[src/rtl/easyaxi_slv_if.sv]
//------------------------------------------------------------------------------
// Module      : easyaxi_slv_if
// Description : AXI read-address / read-data channel bundle between the
//               EasyAXI read master and the easyaxi_slv responder.
// Revision    : 1.0 - initial release
//------------------------------------------------------------------------------
`default_nettype none

`ifndef AXI_ID_W
`define AXI_ID_W 4
`endif
`ifndef AXI_ADDR_W
`define AXI_ADDR_W 32
`endif
`ifndef AXI_LEN_W
`define AXI_LEN_W 8
`endif
`ifndef AXI_SIZE_W
`define AXI_SIZE_W 3
`endif
`ifndef AXI_BURST_W
`define AXI_BURST_W 2
`endif
`ifndef AXI_DATA_W
`define AXI_DATA_W 32
`endif
`ifndef AXI_RESP_W
`define AXI_RESP_W 2
`endif

interface easyaxi_slv_if;
   logic                     axi_slv_arvalid;
   logic                     axi_slv_arready;
   logic [`AXI_ID_W-1:0]     axi_slv_arid;
   logic [`AXI_ADDR_W-1:0]   axi_slv_araddr;
   logic [`AXI_LEN_W-1:0]    axi_slv_arlen;
   logic [`AXI_SIZE_W-1:0]   axi_slv_arsize;
   logic [`AXI_BURST_W-1:0]  axi_slv_arburst;
   logic                     axi_slv_rvalid;
   logic                     axi_slv_rready;
   logic [`AXI_ID_W-1:0]     axi_slv_rid;
   logic [`AXI_DATA_W-1:0]   axi_slv_rdata;
   logic [`AXI_RESP_W-1:0]   axi_slv_rresp;
   logic                     axi_slv_rlast;

   modport master (
      output axi_slv_arvalid, axi_slv_arid, axi_slv_araddr, axi_slv_arlen,
             axi_slv_arsize, axi_slv_arburst, axi_slv_rready,
      input  axi_slv_arready, axi_slv_rvalid, axi_slv_rid, axi_slv_rdata,
             axi_slv_rresp, axi_slv_rlast
   );

   modport slave (
      input  axi_slv_arvalid, axi_slv_arid, axi_slv_araddr, axi_slv_arlen,
             axi_slv_arsize, axi_slv_arburst, axi_slv_rready,
      output axi_slv_arready, axi_slv_rvalid, axi_slv_rid, axi_slv_rdata,
             axi_slv_rresp, axi_slv_rlast
   );
endinterface

`default_nettype wire

[src/rtl/easyaxi_slv.sv]
//------------------------------------------------------------------------------
// Module      : easyaxi_slv
// Description : AXI read responder. Queues up to OST_DEPTH read requests in
//               order and returns each burst with the beat address as data,
//               FIXED/INCR/WRAP address stepping and SLVERR/DECERR responses.
// Revision    : 1.0 - initial release
//------------------------------------------------------------------------------
`default_nettype none

`ifndef AXI_ID_W
`define AXI_ID_W 4
`endif
`ifndef AXI_ADDR_W
`define AXI_ADDR_W 32
`endif
`ifndef AXI_LEN_W
`define AXI_LEN_W 8
`endif
`ifndef AXI_SIZE_W
`define AXI_SIZE_W 3
`endif
`ifndef AXI_BURST_W
`define AXI_BURST_W 2
`endif
`ifndef AXI_DATA_W
`define AXI_DATA_W 32
`endif
`ifndef AXI_RESP_W
`define AXI_RESP_W 2
`endif

module easyaxi_slv #(
   parameter int unsigned               OST_DEPTH  = 4,
   parameter int unsigned               RD_LAT     = 0,
   parameter logic [`AXI_ADDR_W-1:0]    ADDR_LIMIT = 'h100
) (
   input  wire                clk,
   input  wire                rst_n,
   easyaxi_slv_if.slave       axi,
   output logic               busy
);

   localparam int unsigned OST_CNT_W = (OST_DEPTH > 1) ? $clog2(OST_DEPTH) : 1;
   localparam int unsigned ADDR_W    = `AXI_ADDR_W;
   localparam int unsigned SIZE_W    = `AXI_SIZE_W;

   localparam logic [OST_CNT_W-1:0] PTR_MAX  = OST_CNT_W'(OST_DEPTH - 1);
   localparam logic [OST_CNT_W:0]   CNT_FULL = (OST_CNT_W + 1)'(OST_DEPTH);
   localparam logic [SIZE_W-1:0]    MAX_SIZE = SIZE_W'($clog2(`AXI_DATA_W / 8));
   localparam logic [3:0]           LAT_LAST = 4'((RD_LAT == 0) ? 0 : RD_LAT - 1);

   localparam logic [1:0] BURST_FIXED = 2'b00;
   localparam logic [1:0] BURST_INCR  = 2'b01;
   localparam logic [1:0] BURST_WRAP  = 2'b10;
   localparam logic [1:0] RESP_OKAY   = 2'b00;
   localparam logic [1:0] RESP_SLVERR = 2'b10;
   localparam logic [1:0] RESP_DECERR = 2'b11;

   typedef struct packed {
      logic [`AXI_ID_W-1:0]    id;
      logic [`AXI_ADDR_W-1:0]  addr;
      logic [`AXI_LEN_W-1:0]   len;
      logic [`AXI_SIZE_W-1:0]  size;
      logic [`AXI_BURST_W-1:0] burst;
   } req_t;

   typedef enum logic [1:0] {
      S_IDLE = 2'd0,
      S_WAIT = 2'd1,
      S_DATA = 2'd2
   } state_t;

   // Request queue
   req_t                  fifo_q [OST_DEPTH];
   logic [OST_CNT_W-1:0]  wr_ptr_q;
   logic [OST_CNT_W-1:0]  rd_ptr_q;
   logic [OST_CNT_W:0]    cnt_q;

   // Active burst
   state_t                  state_q;
   logic [`AXI_ID_W-1:0]    id_q;
   logic [ADDR_W-1:0]       addr_q;
   logic [`AXI_LEN_W-1:0]   len_q;
   logic [SIZE_W-1:0]       size_q;
   logic [1:0]              mode_q;
   logic [1:0]              resp_q;
   logic [`AXI_LEN_W-1:0]   beat_q;
   logic [3:0]              lat_q;
   logic                    rvalid_q;

   logic                    w_push;
   logic                    w_pop;
   req_t                    w_req;
   req_t                    w_head;
   logic                    w_len_ok;
   logic [1:0]              w_resp;
   logic [1:0]              w_mode;
   logic [ADDR_W-1:0]       w_bytes;
   logic [ADDR_W-1:0]       w_total;
   logic [ADDR_W-1:0]       addr_d;

   assign w_req  = '{id: axi.axi_slv_arid, addr: axi.axi_slv_araddr,
                     len: axi.axi_slv_arlen, size: axi.axi_slv_arsize,
                     burst: axi.axi_slv_arburst};
   assign w_head = fifo_q[rd_ptr_q];

   assign axi.axi_slv_arready = (cnt_q != CNT_FULL);
   assign w_push = axi.axi_slv_arvalid & axi.axi_slv_arready;
   assign w_pop  = (state_q == S_IDLE) && (cnt_q != '0);

   assign axi.axi_slv_rvalid = rvalid_q;
   assign axi.axi_slv_rid    = id_q;
   assign axi.axi_slv_rdata  = `AXI_DATA_W'(addr_q);
   assign axi.axi_slv_rresp  = resp_q;
   assign axi.axi_slv_rlast  = rvalid_q & (beat_q == len_q);

   assign busy = (cnt_q != '0) || (state_q != S_IDLE);

   // Decode the response and effective stepping mode of the queue head
   always_comb begin
      w_len_ok = (w_head.len == 8'd1) || (w_head.len == 8'd3) ||
                 (w_head.len == 8'd7) || (w_head.len == 8'd15);
      w_resp   = RESP_OKAY;
      if ((w_head.burst == 2'b11) || (w_head.size > MAX_SIZE) ||
          ((w_head.burst == BURST_WRAP) && !w_len_ok)) begin
         w_resp = RESP_SLVERR;
      end else if (w_head.addr >= ADDR_LIMIT) begin
         w_resp = RESP_DECERR;
      end
      // Anything that is neither FIXED nor a legal WRAP steps as INCR
      w_mode = BURST_INCR;
      if (w_head.burst == BURST_FIXED) begin
         w_mode = BURST_FIXED;
      end else if ((w_head.burst == BURST_WRAP) && w_len_ok) begin
         w_mode = BURST_WRAP;
      end
   end

   // Next beat address of the active burst
   always_comb begin
      w_bytes = ADDR_W'(1) << size_q;
      w_total = (ADDR_W'(len_q) + ADDR_W'(1)) << size_q;
      case (mode_q)
         BURST_FIXED: addr_d = addr_q;
         BURST_WRAP:  addr_d = (addr_q & ~(w_total - ADDR_W'(1))) |
                               ((addr_q + w_bytes) & (w_total - ADDR_W'(1)));
         default:     addr_d = (addr_q & ~(w_bytes - ADDR_W'(1))) + w_bytes;
      endcase
   end

   // Capture accepted requests into queue storage
   always_ff @(posedge clk) begin
      if (w_push) begin
         fifo_q[wr_ptr_q] <= w_req;
      end
   end

   // Queue pointers and occupancy
   always_ff @(posedge clk or negedge rst_n) begin
      if (!rst_n) begin
         wr_ptr_q <= '0;
         rd_ptr_q <= '0;
         cnt_q    <= '0;
      end else begin
         if (w_push) begin
            wr_ptr_q <= (wr_ptr_q == PTR_MAX) ? '0 : wr_ptr_q + 1'b1;
         end
         if (w_pop) begin
            rd_ptr_q <= (rd_ptr_q == PTR_MAX) ? '0 : rd_ptr_q + 1'b1;
         end
         case ({w_push, w_pop})
            2'b10:   cnt_q <= cnt_q + 1'b1;
            2'b01:   cnt_q <= cnt_q - 1'b1;
            default: cnt_q <= cnt_q;
         endcase
      end
   end

   // Burst sequencer: load head, optional latency, stream beats
   always_ff @(posedge clk or negedge rst_n) begin
      if (!rst_n) begin
         state_q  <= S_IDLE;
         id_q     <= '0;
         addr_q   <= '0;
         len_q    <= '0;
         size_q   <= '0;
         mode_q   <= BURST_INCR;
         resp_q   <= RESP_OKAY;
         beat_q   <= '0;
         lat_q    <= '0;
         rvalid_q <= 1'b0;
      end else begin
         case (state_q)
            S_IDLE: begin
               if (w_pop) begin
                  id_q   <= w_head.id;
                  addr_q <= w_head.addr;
                  len_q  <= w_head.len;
                  size_q <= w_head.size;
                  mode_q <= w_mode;
                  resp_q <= w_resp;
                  beat_q <= '0;
                  lat_q  <= '0;
                  if (RD_LAT > 0) begin
                     state_q <= S_WAIT;
                  end else begin
                     state_q  <= S_DATA;
                     rvalid_q <= 1'b1;
                  end
               end
            end
            S_WAIT: begin
               if (lat_q == LAT_LAST) begin
                  state_q  <= S_DATA;
                  rvalid_q <= 1'b1;
               end else begin
                  lat_q <= lat_q + 4'd1;
               end
            end
            S_DATA: begin
               if (rvalid_q && axi.axi_slv_rready) begin
                  if (beat_q == len_q) begin
                     rvalid_q <= 1'b0;
                     state_q  <= S_IDLE;
                  end else begin
                     beat_q <= beat_q + 1'b1;
                     addr_q <= addr_d;
                  end
               end
            end
            default: begin
               state_q  <= S_IDLE;
               rvalid_q <= 1'b0;
            end
         endcase
      end
   end

endmodule

`default_nettype wire

[src/flat_wrapper.sv]
// flat-port wrapper written by rule: the top's interface ports become plain ports
module easyaxi_slv_flat 
#(
   parameter int unsigned               OST_DEPTH  = 4,
   parameter int unsigned               RD_LAT     = 0,
   parameter logic [`AXI_ADDR_W-1:0]    ADDR_LIMIT = 'h100
)
  (clk, rst_n, busy, axi_axi_slv_arvalid, axi_axi_slv_arid, axi_axi_slv_araddr, axi_axi_slv_arlen, axi_axi_slv_arsize, axi_axi_slv_arburst, axi_axi_slv_rready, axi_axi_slv_arready, axi_axi_slv_rvalid, axi_axi_slv_rid, axi_axi_slv_rdata, axi_axi_slv_rresp, axi_axi_slv_rlast);
  easyaxi_slv_if axi_i ();
  input  wire clk;
  input  wire rst_n;
  output logic busy;
  input wire logic [$bits(axi_i.axi_slv_arvalid)-1:0] axi_axi_slv_arvalid;
  input wire logic [$bits(axi_i.axi_slv_arid)-1:0] axi_axi_slv_arid;
  input wire logic [$bits(axi_i.axi_slv_araddr)-1:0] axi_axi_slv_araddr;
  input wire logic [$bits(axi_i.axi_slv_arlen)-1:0] axi_axi_slv_arlen;
  input wire logic [$bits(axi_i.axi_slv_arsize)-1:0] axi_axi_slv_arsize;
  input wire logic [$bits(axi_i.axi_slv_arburst)-1:0] axi_axi_slv_arburst;
  input wire logic [$bits(axi_i.axi_slv_rready)-1:0] axi_axi_slv_rready;
  output wire logic [$bits(axi_i.axi_slv_arready)-1:0] axi_axi_slv_arready;
  output wire logic [$bits(axi_i.axi_slv_rvalid)-1:0] axi_axi_slv_rvalid;
  output wire logic [$bits(axi_i.axi_slv_rid)-1:0] axi_axi_slv_rid;
  output wire logic [$bits(axi_i.axi_slv_rdata)-1:0] axi_axi_slv_rdata;
  output wire logic [$bits(axi_i.axi_slv_rresp)-1:0] axi_axi_slv_rresp;
  output wire logic [$bits(axi_i.axi_slv_rlast)-1:0] axi_axi_slv_rlast;
  assign axi_i.axi_slv_arvalid = axi_axi_slv_arvalid;
  assign axi_i.axi_slv_arid = axi_axi_slv_arid;
  assign axi_i.axi_slv_araddr = axi_axi_slv_araddr;
  assign axi_i.axi_slv_arlen = axi_axi_slv_arlen;
  assign axi_i.axi_slv_arsize = axi_axi_slv_arsize;
  assign axi_i.axi_slv_arburst = axi_axi_slv_arburst;
  assign axi_i.axi_slv_rready = axi_axi_slv_rready;
  assign axi_axi_slv_arready = axi_i.axi_slv_arready;
  assign axi_axi_slv_rvalid = axi_i.axi_slv_rvalid;
  assign axi_axi_slv_rid = axi_i.axi_slv_rid;
  assign axi_axi_slv_rdata = axi_i.axi_slv_rdata;
  assign axi_axi_slv_rresp = axi_i.axi_slv_rresp;
  assign axi_axi_slv_rlast = axi_i.axi_slv_rlast;
  easyaxi_slv #(.OST_DEPTH(OST_DEPTH), .RD_LAT(RD_LAT), .ADDR_LIMIT(ADDR_LIMIT)) u_core (.clk(clk), .rst_n(rst_n), .axi(axi_i), .busy(busy));
endmodule
[config.mk]
export PLATFORM = ihp-sg13g2
export DESIGN_NAME = easyaxi_slv_flat
export DESIGN_NICKNAME = d
export VERILOG_FILES = /design/src/rtl/easyaxi_slv_if.sv /design/src/rtl/easyaxi_slv.sv /design/src/flat_wrapper.sv
export SDC_FILE = /design/constraint.sdc
export NUM_CORES = 1
export LEC_CHECK = 0
export BUFFER_PORTS_ARGS = -buffer_cell sg13g2_buf_2
export CORE_MARGIN = 22
export CORE_UTILIZATION = 50
export CTS_CLUSTER_DIAMETER = 80
export DETAILED_ROUTE_END_ITERATION = 12
export PLACE_DENSITY = 0.7
export SYNTH_ARGS = -nofsm -noshare
export SYNTH_HDL_FRONTEND = slang
export SYNTH_SLANG_ARGS = --single-unit
[constraint.sdc]
create_clock -name clk -period 2.95 [get_ports clk]
set_input_delay 0.59 -clock clk [delete_from_list [all_inputs] [get_ports clk]]
set_output_delay 0.59 -clock clk [all_outputs]
set_load 0.01 [all_outputs]
==> impl_results.md, run 1 <==
* Number of remaining DRC errors at 0
* Distinct cells, synth at 38
* Fin. Hold Viols at 0
* Overflow after GRT at 0
* Reg-to-reg startpoint: u_core.size_q[0]
* Worst Tran Pin Value at 0.501 ns
* RSZ-0062 raised after global routing: no
* Synth Warn # at 1
* Worst skew pair latency at 0.31 ns
* Synthesis-to-layout area growth at 17.2%
* I/O pin total at 95
* Post-synth top area cell: dfrbpq_1
* Setup TNS at 0 ns
* Non-filler instance count after layout at 1551
* Max-slew headroom at 80.0%
* Largest net degree at the start of global routing at 9
* Synth area leaders: dfrbpq_1, mux2_1, mux4_1
* CTS Buffer Depth at 3
* Critical Path Sink Type: flop
* Post-CTS Resized at 0
* Number of global-route vias before repair at 10428
* Final antenna-violating net count at 0
* Core area at 0.0499 mm^2
* Vias/cell at 6.40
* Initial antenna violation count at 0
* Slew Limit Fails at 0
* Finish-stage setup viols at 0
* Worst Skew at 0.00981 ns
* Fraction of layout cells with a size suffix above 1 at 10.8%
* TritonRoute pass-1 iters at 4
* Metal3 usage at 14.7%
* Worst Hold Path Cells at 1
* Metal4 Usage GRT at 0.0720%
* Worst Path Required at 3.12 ns
* Synth cell count leaders: dfrbpq_1, mux2_1, nor2_1, o21ai_1, buf_1
* Net count, final at 1595
* RD Place Congestion at 0.519
* Leak at 1.48 uW
* CTS tree: built
* Setup bufs post-CTS at 0
* FF-to-FF setup slack at 0.35 ns
* Synth Area per Inst at 21.0 um^2
* Hold Path Origin: u_core.fifo_q[1][15]
* Register bit total from synthesis at 263
* CP arrival at 2.77 ns
* Hold slack at 0.314 ns
* Max-fanout violation count at 0
* GR Layer Usage Metal2 at 20.7%
* Worst Hold Endpoint: u_core.fifo_q[1][15]
* Global route hottest layer: Metal2
* Global-route wire length before repair at 74.1 mm
* Quantity of hold-fixing buffers added after cts at 0
* Final Util at 59.0%
* Mapped Cells at 1194
* GR Util All Layers at 8.71%
* # Taps at 0
* Startpoint Class: flop
* Port bufs at 94
* Via count at 9931
* Drt initial violations at 556
* Maximum vdd drop at 4.83 mV
* Max-cap violations at 0
* Starting Density at 50.3%
* Clk slew on worst S/H paths at 0.03 ns
* Post-synthesis cell area at 0.0251 mm^2
* Run status: completed
* H-tree depth at 3
* Rows at 59
* Antenna diodes at 0
* Reg2Reg Depth at 11
* Wire per inst at 31.0 um
* Hold crit path type: flop to flop
* Final period util at 88.0%
* Dpl cells at 1495
* P per Cell Area at 505 mW/mm^2
* Fmax at 385 MHz
* Count leader, synth: dfrbpq_1
* Hpwl dp at 37.1 mm
* Share of the synthesized area in the top cell type at 51.3%
* Die outline width at 268 um
* Post-synthesis sequential area ratio at 51.3%
* Final wirelength at 48.1 mm
* CTS root buffer: buf_8
* Placed standard-cell area at 0.0272 mm^2
* R2r endpoint: u_core.axi.axi_slv_rdata[26]
* Chip height at 268 um
* CTS sink count at 263
* Crit-path max FO at 8
* WS Path Type: flop to flop
* Total Die Area at 0.0719 mm^2
* Prevailing post-synth register cell: dfrbpq_1
* Fin crit period at 2.60 ns
* Fin area at 0.0294 mm^2
* CTS Buf Count at 45
[worst max-delay path: stages, from the launching register on]
cell and delay, ns:
dfrbpq_1 0.25, buf_1 0.15, buf_1 0.18, or2_1 0.14
a21o_1 0.11, a22oi_1 0.11, o21ai_1 0.30, and4_1 0.33
nand4_1 0.34, nor2_1 0.22, mux2_1 0.22, a221oi_1 0.11
[layout make-up]
type                       instances  area (um^2)
clock buffer                      53         2160
clock inverter                     3         23.6
fill                            2478        20500
inverter                          34          192
multi-input combinational        794        11000
sequential                       263        12900
tie                              196         1420
timing repair buffer             208         1720
[state kept, by name, indices dropped and copies added (netlist names)]
signal and count:
u_core.fifo_q 196, u_core.axi.axi_slv_rdata 32, u_core.beat_q 8, u_core.len_q 8
u_core.axi.axi_slv_rid 4, u_core.cnt_q 3, u_core.size_q 3, u_core.axi.axi_slv_rresp 2
u_core.mode_q 2, u_core.rd_ptr_q 2, u_core.wr_ptr_q 2, u_core.axi.axi_slv_rvalid 1
[cells in the final DEF, fill, tap and decap left out, drive strengths merged, types with 2 or more instances in the layout]
| cell | n |
|---|---|
| a21o | 10 |
| mux2 | 224 |
| or3 | 4 |
| or2 | 10 |
| and3 | 2 |
| nand3b | 4 |
| nand3 | 30 |
| a221oi | 28 |
| and2 | 16 |
| a22oi | 13 |
| nand4 | 17 |
| inv | 37 |
| nor2 | 80 |
| mux4 | 49 |
| xnor2 | 26 |
| nor3 | 31 |
| xor2 | 11 |
| o21ai | 73 |
| nand2b | 30 |
| nor4 | 17 |
| nand2 | 56 |
| a21oi | 46 |
| tiehi | 196 |
| buf | 261 |
| and4 | 6 |
| dfrbpq | 263 |
| nor2b | 10 |
[worst max-delay path by stage]
| stage | startpoint | end | slack (ns) | depth (start not counted) |
|---|---|---|---|---|
| after floorplan | u_core.len_q[3] | u_core.axi.axi_slv_rdata[11] | 1.04 | 13 |
| after global placement | u_core.size_q[0] | u_core.axi.axi_slv_rdata[26] | 0.45 | 11 |
| after detailed placement | u_core.size_q[0] | u_core.axi.axi_slv_rdata[26] | 0.40 | 11 |
| after CTS | u_core.size_q[0] | u_core.axi.axi_slv_rdata[26] | 0.39 | 11 |
| after global routing | u_core.size_q[0] | u_core.axi.axi_slv_rdata[26] | 0.15 | 11 |
| final | u_core.size_q[0] | u_core.axi.axi_slv_rdata[26] | 0.35 | 11 |
[cells by family after synthesis]
| family | share of synthesized area [%] |
|---|---|
| AND/OR/NAND/NOR | 11.1 |
| multiplexers | 23.6 |
| flip-flops | 51.3 |
| AO/OA/AOI/OAI | 7.01 |
| buffers and inverters | 4.76 |
| XOR/XNOR | 2.14 |
| other | 0.0289 |
[routing by layer]
| layer | wire (um) | share of wire, % |
|---|---|---|
| Metal5 | 24 | 0.050 |
| Metal4 | 1230 | 2.6 |
| Metal3 | 22600 | 47 |
| Metal2 | 24200 | 50 |
[stage by stage]
step                      setup WS [ns]  power (uW)
after floorplan                    1.04       10400
after global placement            0.454       11300
after detailed placement          0.399       11400
after CTS                         0.389       14900
after global routing              0.145       15500
final                             0.353       14900
[report_power, final]
| group | internal, uW | switching [uW] |
|---|---|---|
| clock network | 2340 | 1120 |
| logic | 2090 | 1650 |
| registers | 7020 | 648 |
Power figures use the tool's default switching activity.
==> run 2, diff against run 1 <==
Settings changed: CTS_BUF_LIST from default to sg13g2_buf_8, CTS_CLUSTER_SIZE from default to 4, RECOVER_POWER from default to 100.
==> impl_results.md, run 2 (synthesized netlist as in run 1, its figures left out) <==
* Port bufs at 94
* Maximum vdd drop at 10.8 mV
* Switching pwr at 3470 uW
* Wire per inst at 30.3 um
* Chip height at 268 um
* Switching part of the total power at 23.2%
* Biggest register: u_core.fifo_q
* Die outline width at 268 um
* Worst Path Required at 3.15 ns
* Number of global-route vias before repair at 10604
* Quantity of hold-fixing buffers added after cts at 0
* I/O pin total at 95
* Internal Dissipation at 11500 uW
* # Taps at 0
* Max reg flops at 196
* Fin. Hold Viols at 0
* Slew Limit Fails at 0
* Fmax at 377 MHz
* Critical Path Sink Type: flop
* CTS sink count at 263
* Clock power frac at 24.0%
* CTS Buffer Depth at 3
* Final wirelength at 48.4 mm
* Sequential Power Share at 51.3%
* Total Die Area at 0.0719 mm^2
* Finish-stage setup viols at 0
* RD Place Congestion at 0.519
* Final period util at 89.9%
* Setup WS pre-CTS at 0.399 ns
* RSZ-0062 raised after global routing: no
* Fillers at 2522
* Setup WS post-layout at 0.299 ns
* CTS Buf Count at 84
* Most frequent cells in the layout: dfrbpq_1, mux2_1, tiehi, buf_1, buf_8
* Via count at 10075
* Rows at 59
* Net count, final at 1634
* Synthesis-to-layout area growth at 17.1%
* Initial antenna violation count at 0
* Max-cap violations at 0
* Starting Density at 50.3%
* Worst Skew at 0.0120 ns
* Drt initial violations at 501
* CTS root buffer: buf_8
* Worst skew pair latency at 0.33 ns
* Startpoint Class: flop
* Leak at 1.47 uW
* Global-route wire length before repair at 75.0 mm
* Hold slack at 0.313 ns
* Max-fanout violation count at 1
* WS Path Type: flop to flop
* Clk slew on worst S/H paths at 0.02 ns
* Post-CTS Resized at 0
* CP arrival at 2.85 ns
* Comb pwr share at 24.7%
* Most common cell after layout, fill and taps aside: dfrbpq_1
* Number of remaining DRC errors at 0
* Vias/cell at 6.31
* Setup TNS at 0 ns
* P per Cell Area at 509 mW/mm^2
* Fin crit period at 2.65 ns
* Hold crit path type: flop to flop
* Antenna diodes at 0
* Hpwl dp at 37.1 mm
* Run status: complete, but fails checks
* Crit-path max FO at 8
* GR Util All Layers at 8.85%
* Setup bufs post-CTS at 0
* Core area at 0.0499 mm^2
* Max-slew headroom at 80.0%
* Failing checks: fanout limit
* H-tree depth at 4
* Final antenna-violating net count at 0
* Largest net degree at the start of global routing at 17
* TritonRoute pass-1 iters at 4
* Overflow after GRT at 0
* CTS tree: built
* Worst Tran Pin Value at 0.502 ns
* Fraction of layout cells with a size suffix above 1 at 9.84%
## run 2: path summary, 6_finish.rpt
| check | to | startpoint | depth (start not counted) | slack, ns |
|---|---|---|---|---|
| setup / recovery | u_core.axi.axi_slv_rdata[31] | u_core.size_q[0] | 12 | 0.30 |
| hold / removal | u_core.fifo_q[2][17] | u_core.fifo_q[2][17] | 1 | 0.31 |
| setup reg to reg | u_core.axi.axi_slv_rdata[31] | u_core.size_q[0] | 12 | 0.30 |
| hold reg to reg | u_core.fifo_q[2][17] | u_core.fifo_q[2][17] | 1 | 0.31 |
| max in group asynchronous | u_core.wr_ptr_q[1] | rst_n | 4 | 1.53 |
| min in group asynchronous | u_core.axi.axi_slv_rdata[1] | rst_n | 1 | 0.58 |
## run 2: critical path, cell delays in order (launching register included)
cell,delay (ns)
dfrbpq_1,0.25
buf_1,0.15
buf_1,0.18
or2_1,0.14
a21o_1,0.11
a22oi_1,0.11
o21ai_1,0.29
and4_1,0.33
nand4_1,0.31
nor3_1,0.32
a21oi_1,0.12
nand2b_1,0.11
a21oi_1,0.09
## run 2: routing by layer
| layer | GRT usage (%) | routed length, um |
|---|---|---|
| Metal2 | 21.0 | 24600 |
| Metal4 | 0.0720 | 1070 |
| Metal3 | 14.9 | 22800 |
| Metal5 | 0 | 0 |
## run 2: final cells by class
class	count	area, um^2	share of cell area, %
Tie cell	196	1420	4.84
Inverter	34	192	0.654
Clock inverter	4	23.6	0.0802
Clock buffer	97	2290	7.78
Multi-Input combinational cell	794	11000	37.3
Sequential cell	263	12900	43.8
Timing Repair Buffer	208	1610	5.46
## run 2: through the flow
step / instances / instance area, um^2 / utilization [%] / power [uW]
4_1_cts: 1596 / 29500 / 59.2 / 15000
6_report: 1596 / 29400 / 58.9 / 14900
5_1_grt: 1596 / 29400 / 58.9 / 15600
3_3_place_gp: 1495 / 27200 / 54.6 / 11300
2_1_floorplan: 1389 / 26500 / - / 10400
3_5_place_dp: 1495 / 27200 / 54.6 / 11400
## run 2: power groups by stage
| stage | clock (uW) | combinational [uW] | sequential [uW] |
|---|---|---|---|
| CTS | 3600 | 3740 | 7690 |
| finish | 3590 | 3690 | 7670 |
| global route | 3770 | 4010 | 7810 |
| detailed placement | 0 | 3710 | 7720 |
| floorplan | 0 | 2960 | 7460 |
| global placement | 0 | 3640 | 7680 |
